### src/rtl/mdu_pkg.sv
// Shared types and constants for the iterative RV32M multiply/divide unit.
// Operation encodings follow funct3 directly so the decode is a plain cast.
package mdu_pkg;

  localparam int MDU_ITERS = 32;

  typedef enum logic [2:0] {
    OP_MUL    = 3'b000,
    OP_MULH   = 3'b001,
    OP_MULHSU = 3'b010,
    OP_MULHU  = 3'b011,
    OP_DIV    = 3'b100,
    OP_DIVU   = 3'b101,
    OP_REM    = 3'b110,
    OP_REMU   = 3'b111
  } mdu_op_t;

  typedef enum logic [1:0] {
    IDLE,
    CALC,
    FIXUP,
    DONE
  } mdu_state_t;

  function automatic logic op_signed_a(input mdu_op_t op);
    return !(op inside {OP_MULHU, OP_DIVU, OP_REMU});
  endfunction

  function automatic logic op_signed_b(input mdu_op_t op);
    return op inside {OP_MUL, OP_MULH, OP_DIV, OP_REM};
  endfunction

  function automatic logic op_is_rem(input mdu_op_t op);
    return op inside {OP_REM, OP_REMU};
  endfunction

endpackage

### src/rtl/mdu_signfix.sv
// Conditional two's-complement negate, used both to take operand magnitudes
// and to restore the sign of the finished product, quotient or remainder.
module mdu_signfix #(
  parameter int W = 32
) (
  input  logic         neg,
  input  logic [W-1:0] value,
  output logic [W-1:0] result
);

  assign result = neg ? -value : value;

endmodule

### src/rtl/multicycle_mdu.sv
// Iterative RV32M multiply/divide: MSB-first shift-add multiply and restoring
// divide, one bit per cycle, fixed 33-cycle latency from the start edge.
module multicycle_mdu
  import mdu_pkg::*;
#(
  parameter int XLEN = 32
) (
  input  logic            clk,
  input  logic            rst,
  input  logic            start,
  input  logic [2:0]      funct3,
  input  logic [XLEN-1:0] SrcA,
  input  logic [XLEN-1:0] SrcB,
  output logic            busy,
  output logic            done,
  output logic [XLEN-1:0] MDUResult
);

  mdu_state_t        state_reg, state_next;
  mdu_op_t           op_reg;
  logic [XLEN-1:0]   a_reg;
  logic [XLEN-1:0]   b_reg;
  logic [2*XLEN-1:0] acc_reg;
  logic [4:0]        count_reg;
  logic              neg_reg;
  logic              override_reg;
  logic [XLEN-1:0]   override_val_reg;
  logic [XLEN-1:0]   result_reg;

  logic              accept;
  mdu_op_t           op_in;
  logic              is_rem_in;
  logic              div_zero_in;
  logic              overflow_in;
  logic              override_in;
  logic [XLEN-1:0]   override_val_in;
  logic              neg_in;

  logic [XLEN-1:0]   op_raw  [2];
  logic              op_sign [2];
  logic [XLEN-1:0]   op_mag  [2];

  logic              a_bit;
  logic [2*XLEN-1:0] mul_step;
  logic [XLEN:0]     rem_shift;
  logic [XLEN+1:0]   rem_diff;
  logic              q_bit;
  logic [2*XLEN-1:0] div_step;
  logic [2*XLEN-1:0] acc_next;

  logic [2*XLEN-1:0] fix_in;
  logic [2*XLEN-1:0] fix_out;
  logic [XLEN-1:0]   result_next;

  // ---------------------------------------------------------------- decode
  assign accept    = start && (state_reg == IDLE || state_reg == DONE);
  assign op_in     = mdu_op_t'(funct3);
  assign is_rem_in = op_is_rem(op_in);

  assign op_raw[0]  = SrcA;
  assign op_raw[1]  = SrcB;
  assign op_sign[0] = op_signed_a(op_in) & SrcA[XLEN-1];
  assign op_sign[1] = op_signed_b(op_in) & SrcB[XLEN-1];

  generate
    for (genvar gi = 0; gi < 2; gi++) begin : g_opfix
      mdu_signfix #(.W(XLEN)) u_opfix (
        .neg    (op_sign[gi]),
        .value  (op_raw[gi]),
        .result (op_mag[gi])
      );
    end
  endgenerate

  // Divide special cases are resolved at start; the iteration still runs.
  assign div_zero_in = (SrcB == '0);
  assign overflow_in = (op_in == OP_DIV || op_in == OP_REM)
                       && (SrcA == {1'b1, {(XLEN-1){1'b0}}})
                       && (SrcB == '1);
  assign override_in = funct3[2] & (div_zero_in | overflow_in);

  always_comb begin
    override_val_in = '0;
    if (div_zero_in) begin
      override_val_in = is_rem_in ? SrcA : '1;
    end else if (!is_rem_in) begin
      override_val_in = SrcA;
    end
  end

  assign neg_in = is_rem_in ? op_sign[0] : (op_sign[0] ^ op_sign[1]);

  // ------------------------------------------------------------ iteration
  always_comb begin
    a_bit     = a_reg[count_reg];
    mul_step  = {acc_reg[2*XLEN-2:0], 1'b0}
                + (a_bit ? {{XLEN{1'b0}}, b_reg} : {(2*XLEN){1'b0}});
    rem_shift = {acc_reg[2*XLEN-1:XLEN], a_bit};
    rem_diff  = {1'b0, rem_shift} - {2'b00, b_reg};
    q_bit     = ~rem_diff[XLEN+1];
    div_step  = {(q_bit ? rem_diff[XLEN-1:0] : rem_shift[XLEN-1:0]),
                 acc_reg[XLEN-2:0], q_bit};
    acc_next  = op_reg[2] ? div_step : mul_step;
  end

  // ---------------------------------------------------------------- fixup
  always_comb begin
    fix_in = acc_reg;
    case (op_reg)
      OP_DIV, OP_DIVU: fix_in = {{XLEN{1'b0}}, acc_reg[XLEN-1:0]};
      OP_REM, OP_REMU: fix_in = {{XLEN{1'b0}}, acc_reg[2*XLEN-1:XLEN]};
      default:         fix_in = acc_reg;
    endcase
  end

  mdu_signfix #(.W(2*XLEN)) u_resfix (
    .neg    (neg_reg),
    .value  (fix_in),
    .result (fix_out)
  );

  always_comb begin
    result_next = fix_out[XLEN-1:0];
    if (op_reg inside {OP_MULH, OP_MULHSU, OP_MULHU}) begin
      result_next = fix_out[2*XLEN-1:XLEN];
    end
    if (override_reg) begin
      result_next = override_val_reg;
    end
  end

  // ------------------------------------------------------------------ FSM
  always_ff @(posedge clk or posedge rst) begin
    if (rst) begin
      state_reg <= IDLE;
    end else begin
      state_reg <= state_next;
    end
  end

  always_comb begin
    state_next = state_reg;
    busy       = 1'b0;
    done       = 1'b0;
    case (state_reg)
      IDLE: begin
        if (start) state_next = CALC;
      end
      CALC: begin
        busy = 1'b1;
        if (count_reg == '0) state_next = FIXUP;
      end
      FIXUP: begin
        busy       = 1'b1;
        state_next = DONE;
      end
      DONE: begin
        done       = 1'b1;
        state_next = start ? CALC : IDLE;
      end
      default: state_next = IDLE;
    endcase
  end

  // ------------------------------------------------------------- datapath
  always_ff @(posedge clk or posedge rst) begin
    if (rst) begin
      op_reg           <= OP_MUL;
      a_reg            <= '0;
      b_reg            <= '0;
      acc_reg          <= '0;
      count_reg        <= '0;
      neg_reg          <= 1'b0;
      override_reg     <= 1'b0;
      override_val_reg <= '0;
      result_reg       <= '0;
    end else if (accept) begin
      op_reg           <= op_in;
      a_reg            <= op_mag[0];
      b_reg            <= op_mag[1];
      acc_reg          <= '0;
      count_reg        <= 5'(MDU_ITERS - 1);
      neg_reg          <= neg_in;
      override_reg     <= override_in;
      override_val_reg <= override_val_in;
    end else if (state_reg == CALC) begin
      acc_reg <= acc_next;
      if (count_reg != '0) begin
        count_reg <= count_reg - 5'd1;
      end
    end else if (state_reg == FIXUP) begin
      result_reg <= result_next;
    end
  end

  assign MDUResult = result_reg;

endmodule

### config.mk
export PLATFORM = ihp-sg13g2
export DESIGN_NAME = multicycle_mdu
export DESIGN_NICKNAME = d
export VERILOG_FILES = /design/src/rtl/mdu_pkg.sv /design/src/rtl/mdu_signfix.sv /design/src/rtl/multicycle_mdu.sv
export SDC_FILE = /design/constraint.sdc
export NUM_CORES = 1
export LEC_CHECK = 0
export BUFFER_PORTS_ARGS = -buffer_cell sg13g2_buf_2
export CORE_MARGIN = 24
export CORE_UTILIZATION = 43
export CTS_CLUSTER_DIAMETER = 60
export DETAILED_ROUTE_END_ITERATION = 10
export GPL_ROUTABILITY_DRIVEN = 0
export HOLD_SLACK_MARGIN = 0.06
export MAX_ROUTING_LAYER = Metal4
export PLACE_DENSITY = 0.64
export SYNTH_ARGS = -nofsm -noshare
export SYNTH_HDL_FRONTEND = slang
export SYNTH_SLANG_ARGS = --single-unit
export TNS_END_PERCENT = 1
### constraint.sdc
create_clock -name clk -period 6.03 [get_ports clk]
set_input_delay 1.5075 -clock clk [delete_from_list [all_inputs] [get_ports clk]]
set_output_delay 1.5075 -clock clk [all_outputs]
set_load 0.01 [all_outputs]
==> impl_results.md, run 1 <==
- Max reg flops: 64
- Rel. slew slack: 74.1%
- IO Port Bufs: 103
- Final setup fails: 0
- Initial Util: 43.5%
- I/O pin cnt: between 100 and 150
- Initial DRC Count: ~1300
- Site row count: slightly above 70
- Gr usage total: between 10% and 20%
- Pint: 0.00575 W
- Pin count of the biggest net entering global routing: 9
- FILL cells: 4664
- Min Tclk post-route: 4.68 ns
- Core Box Area: around 75000 um^2
- CTS tree: done
- Sink Count: around 200
- Setup Skew: around 0.014 ns
- Vias: roughly 18000
- Clock power frac: 17.9%
- Die Y: 323 um
- Postcts setup bufs: 0
- Final HPWL DP: 65300 um
- Post-CTS sizing: 0
- Comb pwr share: 49.4%
- CTS root buffer: buf_8
- Post-Syn Nets: 2635
- Power Density: between 200 and 300 nW/um^2
- Synth Register Bits: a little over 200
- CTS Buf Count: between 40 and 50
- Sw power: ~0.0040 W
- Most used cell, CP: nor4_2
- Die W: around 320 um
- Switch share: 40.7%
- Class of the worst hold path: reg2reg
- # DRC: 0
- Worst-Margin Slew: between 0.6 and 0.7 ns
- Sequential element share of the synthesized area: 30.7%
- Kind of critical path: in2reg
- Max-fanout violation count: 0
- Metal3 WL post-DR: 36300 um
- N_taps: 0
- Cells after Synth: 2565
- Routed length per instance: 30.8 um
- Post-DR vias/cell: around 7
- RSZ-0062 raised after global routing: false
- Sequential power share: 32.6%
- Top Layer Used: Metal4
- Share of cells above drive strength 1: around 6.9%
- Crit end category: flip-flop
- Routed WL: 81400 um
- Worst-path cell chain: buf_2 -> or4_1 -> nor4_2 -> nand4_1 -> nor4_2 -> nand4_1 -> or4_1 -> or2_1 -> nor4_2 -> nand2b_1 -> nor4_2 -> buf_1 -> buf_1 -> buf_1 -> a21oi_1 -> o21ai_1
- First-pass GRT wire length: about 120000 um
- Detail Route Antenna Nets: 0
- CTS clock-pin slew for the worst setup and hold paths: 0.02 ns
- Area delta synth->final: 6.55%
- Placed cells: 2575
- Clock tree buffer depth: 3
- Synth warn: 1
- F_max: 0.214 GHz
- Max-cap violations: 0
- Metal2 WL: between 40000 and 50000 um
- Peak VDD IR: roughly 0.0090 V
- GRT overflow: 0
- Place WS: 0.992 ns
- Post-Syn Area: 32600 um^2
- Slowest CP cell: nand4_1
- Final hold vios: 0
- Status: finished, final reports clean
- Drt first pass iters: 5
- Static leakage power: 2670 nW
- Nets: 2690
- Antenna diodes: 0
- Die ar.: 105000 um^2
- Slowest Stage Delay on Critical Path: 0.33 ns
- Period utilization: 77.7%
- Worst EP arrival: 4.87 ns
- Post-route insts no fill: 2647
- CP max FO: 8
- Worst EP required: roughly 6.2 ns
- DR WL Metal4: about 4700 um
- H-tree Lvls: 3
- Worst setup margin: 1.35 ns
- Netlist cell types: 34
- Clock Latency Late Sink: 0.32 ns
- Mean post-synth cell area: 12.7 um^2
- Vias in the first global route: 17600
- Cts hold-fix bufs: 0
- Final Slew Violations: 0
- Type of origin of the critical path: input pin
- Antenna violations before repair: 0
- Setup tns final: 0 ns
[cell usage after synthesis, drive strengths merged]
cell type | count | area [um^2]
a21o | 31 | 394
a21oi | 176 | 1600
a221oi | 39 | 566
a22oi | 53 | 575
and2 | 28 | 254
and3 | 13 | 165
and4 | 9 | 131
buf | 353 | 3060
dfrbpq | 204 | 9990
inv | 98 | 533
mux2 | 41 | 744
mux4 | 5 | 191
nand2 | 331 | 2400
nand2b | 42 | 381
nand3 | 79 | 717
nand3b | 14 | 178
nand4 | 47 | 512
nor2 | 211 | 1530
nor2b | 36 | 330
nor3 | 64 | 595
nor4 | 25 | 381
o21ai | 388 | 3520
or2 | 36 | 327
or3 | 8 | 102
or4 | 11 | 160
xnor2 | 145 | 2100
xor2 | 78 | 1130
[area by class of cell]
cell class	count	area, um^2	share of cell area, %
Clock buffer	56	2260	6.50
Clock inverter	16	116	0.334
Inverter	98	533	1.54
Multi-Input combinational cell	1910	19000	54.7
Sequential cell	204	9990	28.8
Timing Repair Buffer	363	2820	8.13
[worst max-delay path, delay by kind of cell]
family / cells / cell delay, ns
and+or+nand+nor: 10 / 2.51
AOI/OAI and AO/OA: 2 / 0.17
buffers and inverters: 4 / 0.66
[per-stage QoR]
step / power (W) / util, % / hold slack, ns / area, um^2
after floorplan: 0.00670 / - / 0.262 / 32600
after global placement: 0.00778 / 43.2 / 0.272 / 32300
after detailed placement: 0.00788 / 43.2 / 0.276 / 32300
after CTS: 0.00963 / 46.4 / 0.282 / 34700
after global routing: 0.0103 / 46.4 / 0.297 / 34700
final: 0.00970 / 46.4 / 0.280 / 34700
[power groups by stage]
stage	logic, W	registers [W]	clock network, W
2_1_floorplan	0.00382	0.00288	0
3_3_place_gp	0.00462	0.00316	0
3_5_place_dp	0.00470	0.00317	0
4_1_cts	0.00473	0.00316	0.00174
5_1_grt	0.00528	0.00323	0.00180
6_report	0.00480	0.00317	0.00174
[final timing paths]
check	slack, ns	depth (start not counted)	from	end
max	1.35	16	SrcB[1]	override_val_reg[0]
min	0.28	2	MDUResult[21]	MDUResult[21]
max reg2reg	1.81	14	count_reg[2]	acc_reg[34]
min reg2reg	0.28	2	MDUResult[21]	MDUResult[21]
max in group asynchronous	3.23	7	rst	override_val_reg[26]
min in group asynchronous	1.62	2	rst	b_reg[8]
[cells by family (layout without fill, tap and decap cells)]
| logic type | after synthesis | in the layout | share of synthesized area, % |
|---|---|---|---|
| mux | 46 | 46 | 2.87 |
| buf+inv | 451 | 533 | 11.0 |
| compound gates | 687 | 687 | 20.4 |
| xor+xnor | 223 | 223 | 9.94 |
| simple gates | 954 | 954 | 25.1 |
| flops | 204 | 204 | 30.7 |
[metal layers]
layer,vias to the layer above,global-route usage [%]
Metal4,0,0.555
Metal3,641,15.9
Metal2,8498,24.2
Metal1,8923,-
Metal5,-,-
[cells in the final DEF, fill, tap and decap left out, types with 78 or more instances in the layout]
master | synthesis | final
nor2_1 | 211 | 211
xor2_1 | 78 | 78
inv_1 | 98 | 104
buf_2 | 54 | 103
nand3_1 | 79 | 79
xnor2_1 | 145 | 145
o21ai_1 | 388 | 388
dfrbpq_1 | 204 | 204
buf_1 | 259 | 260
nand2_1 | 331 | 331
a21oi_1 | 175 | 175
(Power assumes the default switching activity.)
==> inputs of run 2 (changes only) <==
==> constraint.sdc (replaced) <==
create_clock -name clk -period 4.49 [get_ports clk]
set_input_delay 1.1225 -clock clk [delete_from_list [all_inputs] [get_ports clk]]
set_output_delay 1.1225 -clock clk [all_outputs]
set_load 0.01 [all_outputs]
==> impl_results.md, run 2 (synthesized netlist as in run 1, its figures left out) <==
- Clock tree buffer depth: 3
- Max-cap violations: 0
- Class of the worst hold path: reg2reg
- Final setup fails: 0
- Worst setup margin: 0.581 ns
- Setup tns final: 0 ns
- Clock Latency Late Sink: around 0.32 ns
- Worst-Margin Slew: 0.585 ns
- Critical path buffers and inverters: 3
- Worst EP arrival: 4.09 ns
- Final Slew Violations: 0
- Static leakage power: 2670 nW
- CTS root buffer: buf_8
- Final hold vios: 0
- Vias in the first global route: around 18000
- Max-fanout violation count: 0
- Detail Route Antenna Nets: 0
- CP max FO: 8
- Site row count: 72
- Kind of critical path: in2reg
- Die Y: 323 um
- GRT overflow: 0
- Initial Util: 43.5%
- Status: finished, final reports clean
- Nets: 2701
- Period utilization: 87.1%
- Place WS: 0.279 ns
- Die W: 323 um
- Post-route insts no fill: between 2000 and 3000
- Post-CTS sizing: 0
- Initial DRC Count: 1262
- RSZ-0062 raised after global routing: false
- Worst-path cell chain: buf_2 -> or4_1 -> nor4_2 -> nand4_1 -> nor4_2 -> nand4_1 -> or4_1 -> or2_1 -> nor4_2 -> nand2b_1 -> nor4_2 -> buf_2 -> buf_1 -> a21oi_1 -> o21ai_1
- CTS clock-pin slew for the worst setup and hold paths: 0.03 ns
- H-tree Lvls: 3
- Final HPWL DP: 66200 um
- Critical path's top delay family: simple AND/OR/NAND/NOR gates
- Critical path depth: 15
- Commonest non-fill, non-tap cell in the layout: o21ai_1
- Gr usage total: 14.0%
- I/O pin cnt: about 100
- Most used cell, CP: nor4_2
- CTS Buf Count: 42
- Vias: 18200
- Die ar.: 105000 um^2
- Type of origin of the critical path: input pin
- Share of cells above drive strength 1: 6.97%
- Routed length per instance: 30.9 um
- Setup Skew: 0.0118 ns
- Core Box Area: 74900 um^2
- Area delta synth->final: 6.84%
- N_taps: 0
- Worst EP required: 4.67 ns
- Cts hold-fix bufs: 0
- Antenna diodes: 0
- Pin count of the biggest net entering global routing: 9
- Postcts setup bufs: 0
- Max reg flops: 64
- Rel. slew slack: roughly 77%
- Commonest cells after routing, fill and taps aside: o21ai_1 (388), nand2_1 (331), buf_1 (269), nor2_1 (211), dfrbpq_1 (204)
- Crit end category: flip-flop
- Reg2reg path depth: 15
- Placed cells: 2587
- Slowest Stage Delay on Critical Path: 0.34 ns
- Drt first pass iters: 5
- Power Density: 376 nW/um^2
- Min Tclk post-route: 3.91 ns
- Peak VDD IR: 0.00619 V
- IO Port Bufs: just over 100
- Sink Count: slightly above 200
- Antenna violations before repair: 0
- F_max: 0.256 GHz
- Reg2reg setup slack: 0.84 ns
- Worst Hold Depth: 2
- Slowest CP cell: nor4_2
- Post-DR vias/cell: 6.84
- CTS tree: done
- First-pass GRT wire length: around 130000 um
- Routed WL: a little over 80000 um
- # DRC: 0
[run 2: changes by cell type in the layout (fill, tap and decap cells not counted), sizes merged]
cell,before,now
buf,419,432
inv,114,110
[run 2: cell type report]
cell class                      instances  area, um^2
Clock buffer                           57        2280
Inverter                               98         535
Clock inverter                         12        85.3
Sequential cell                       204        9990
Timing Repair Buffer                  375        2920
Fill cell                            4581       40000
Multi-Input combinational cell       1910       19000
[run 2: worst paths after layout]
path / start / to
max: SrcB[1] / override_val_reg[2]
min: MDUResult[27] / MDUResult[27]
max reg2reg: count_reg[3] / acc_reg[41]
min reg2reg: MDUResult[27] / MDUResult[27]
max in group asynchronous: rst / a_reg[17]
min in group asynchronous: rst / acc_reg[4]
[run 2: stage by stage]
step           power [W]  hold WS (ns)  utilization [%]  cell area, um^2
6_report          0.0131         0.281             46.5            34800
4_1_cts           0.0130         0.280             46.5            34800
2_1_floorplan    0.00898         0.262                -            32600
5_1_grt           0.0139         0.296             46.5            34800
3_5_place_dp      0.0106         0.274             43.3            32400
3_3_place_gp      0.0105         0.271             43.3            32400
[run 2: metal layers]
metal / part of all wire [%] / global-route usage (%) / wire length, um
Metal2: 50 / 24.8 / 40700
Metal4: 5.8 / 0.530 / 4790
Metal5: 0 / - / 0
Metal3: 45 / 16.2 / 36700
[run 2: worst register-to-register path: stages, from the launching register on]
cell,delay [ns]
dfrbpq_1,0.25
buf_1,0.26
mux2_1,0.16
mux4_1,0.17
a22oi_1,0.18
and4_1,0.23
a221oi_1,0.36
a221oi_1,0.32
o21ai_1,0.27
o21ai_1,0.22
nor2_1,0.43
buf_1,0.27
nand3b_1,0.12
o21ai_1,0.07
xnor2_1,0.09
o21ai_1,0.10
[run 2: where the power goes]
group / total [W] / switching (W) / internal (W)
registers: 0.00425 / 0.000568 / 0.00368
clock network: 0.00234 / 0.000712 / 0.00162
logic: 0.00649 / 0.00404 / 0.00245
total: 0.0131 / 0.00532 / 0.00775
==> inputs of run 3 (changes only) <==
--- a/config.mk
+++ b/config.mk
@@ -6,6 +6,9 @@
 export NUM_CORES = 1
 export LEC_CHECK = 0
 export BUFFER_PORTS_ARGS = -buffer_cell sg13g2_buf_2
+export CELL_PAD_IN_SITES_DETAIL_PLACEMENT = 0
+export CELL_PAD_IN_SITES_GLOBAL_PLACEMENT = 2
+export CORE_ASPECT_RATIO = 1.75
 export CORE_MARGIN = 24
 export CORE_UTILIZATION = 43
 export CTS_CLUSTER_DIAMETER = 60
@@ -13,7 +16,7 @@
 export GPL_ROUTABILITY_DRIVEN = 0
 export HOLD_SLACK_MARGIN = 0.06
 export MAX_ROUTING_LAYER = Metal4
-export PLACE_DENSITY = 0.64
+export PLACE_DENSITY = 0.93
 export SYNTH_ARGS = -nofsm -noshare
 export SYNTH_HDL_FRONTEND = slang
 export SYNTH_SLANG_ARGS = --single-unit
==> constraint.sdc (replaced) <==
create_clock -name clk -period 4.9 [get_ports clk]
set_input_delay 1.225 -clock clk [delete_from_list [all_inputs] [get_ports clk]]
set_output_delay 1.225 -clock clk [all_outputs]
set_load 0.01 [all_outputs]
==> impl_results.md, run 3 (synthesized netlist as in run 1, its figures left out) <==
- Clock tree buffer depth: 3
- Status: finished, final reports clean
- CTS root buffer: buf_16
- F_max: 0.239 GHz
- Type of origin of the critical path: input pin
- CTS tree: done
- Reg2reg setup slack: between 1 and 1.5 ns
- Seq. cell area: 9990 um^2
- Drt first pass iters: 5
- Setup crit end: override_val_reg[26]
- Die W: roughly 260 um
- Most used cell, CP: nor4_2
- Critical path's top delay family: simple AND/OR/NAND/NOR gates
- CP max FO: 8
- Reg2reg end: acc_reg[41]
- Slowest CP cell: nand4_1
- I/O pin cnt: about 100
- Die Y: 412 um
- FILL cells: 4631
- Clock Latency Late Sink: 0.27 ns
- First-pass GRT wire length: between 100000 and 150000 um
- Crit end category: flip-flop
- Peak VDD IR: about 0.0053 V
- Worst-Margin Slew: 0.833 ns
- Critical path buffers and inverters: 3
- Final hold vios: 0
- Static leakage power: around 2700 nW
- # DRC: 0
- Core Util, Final: 46.2%
- Kind of critical path: in2reg
- Initial Util: between 40 and 50%
- Worst EP required: 5.03 ns
- Class of the worst hold path: reg2reg
- Hold Startpoint: MDUResult[0]
- Worst-path cell chain: buf_2 -> or4_1 -> nor4_2 -> nand4_1 -> nor4_2 -> nand4_1 -> or4_1 -> or2_1 -> nor4_2 -> nand2b_1 -> nor4_2 -> buf_1 -> buf_1 -> a21oi_1 -> o21ai_1
- Die ar.: 106000 um^2
- Antenna diodes: 0
- Power Density: 343 nW/um^2
- Placed cells: approximately 2600
- Pin count of the biggest net entering global routing: 9
- Share of cells above drive strength 1: 6.53%
- Routed length per instance: 32.4 um
- Commonest non-fill, non-tap cell in the layout: o21ai_1
- Antenna violations before repair: 0
- Routed WL: 85300 um
- Detail Route Antenna Nets: 0
- Setup tns final: 0 ns
- RSZ-0062 raised after global routing: false
- Min Tclk post-route: 4.18 ns
- Core Box Area: 74600 um^2
- CTS Buf Count: 39
- Final Slew Violations: 0
- Nets: 2693
- Slowest Stage Delay on Critical Path: 0.36 ns
- GRT overflow: 0
- Crit path from: SrcB[1]
- Area occupied by multi-input gates: 19000 um^2
- Total power: ~0.012 W
- H-tree Lvls: 3
- Initial DRC Count: 1495
- Area delta synth->final: 5.84%
- Critical path depth: 15
- Gr usage total: between 10% and 20%
- Max-fanout violation count: 0
- Cts hold-fix bufs: 0
- N_taps: 0
- Postcts setup bufs: 0
- Placement Cell Area: 32400 um^2
- Site row count: 95
- Worst EP arrival: between 4 and 5 ns
- CTS clock-pin slew for the worst setup and hold paths: approximately 0.020 ns
- Commonest cells after routing, fill and taps aside: o21ai_1 (388), nand2_1 (331), buf_1 (263), nor2_1 (211), dfrbpq_1 (204)
- Vias: 18500
- Reg2reg path depth: 15
- Period utilization: 85.2%
- Sink Count: 204
- Post-CTS sizing: 0
- Post-route insts no fill: 2633
- Final setup fails: 0
- Rel. slew slack: about two thirds
- Vias in the first global route: 17400
- Setup Skew: ~0.0099 ns
- Reg2reg start: b_reg[2]
- Cell area after layout: 34500 um^2
- Max reg flops: 64
- Final HPWL DP: 70300 um
- Max-cap violations: 0
- IO Port Bufs: between 100 and 150
- Post-DR vias/cell: roughly 7.0
[run 3: cell types whose count changed in the layout (fill, tap and decap cells not counted), sizes merged]
cell / previous run / this run
inv: 110 / 104
buf: 432 / 415
[run 3: stage by stage]
step | hold WS, ns | setup WS [ns]
final | 0.280 | 0.723
after global routing | 0.291 | 0.489
after CTS | 0.282 | 0.800
after detailed placement | 0.275 | 0.497
after global placement | 0.271 | 0.551
after floorplan | 0.262 | 0.00983
[run 3: worst register-to-register path, delay by kind of cell (launching register included)]
kind | cells | stage delay [ns]
buffers and inverters | 2 | 0.34
AOI/OAI and AO/OA | 10 | 2.57
xor gates and xnor gates | 1 | 0.12
and+or+nand+nor | 2 | 0.43
DFF | 1 | 0.27
[run 3: power breakdown]
group	switching, W	internal, W
logic	0.00374	0.00224
registers	0.000542	0.00337
clock network	0.000599	0.00133
[run 3: how the worst min path moves through the flow]
stage,to,slack (ns),cells after the start
2_1_floorplan,override_val_reg[30],0.26,2
3_3_place_gp,a_reg[11],0.27,2
3_5_place_dp,a_reg[16],0.28,2
4_1_cts,a_reg[16],0.28,2
5_1_grt,a_reg[16],0.29,2
6_report,MDUResult[0],0.28,2
[run 3: routing by layer]
layer | part of all wire, % | GRT usage [%] | vias to the layer above | routed length [um]
Metal2 | 54 | 28.9 | 8691 | 46100
Metal4 | 7.5 | 0.754 | 0 | 6440
Metal5 | 0 | - | - | 0
Metal3 | 38 | 13.9 | 850 | 32800
Metal1 | - | - | 8909 | -
[run 3: layout make-up]
cell class / instances / area share [%]
Sequential cell: 204 / 29.0
Inverter: 98 / 1.55
Timing Repair Buffer: 370 / 8.39
Clock inverter: 6 / 0.137
Multi-Input combinational cell: 1910 / 55.1
Clock buffer: 45 / 5.86
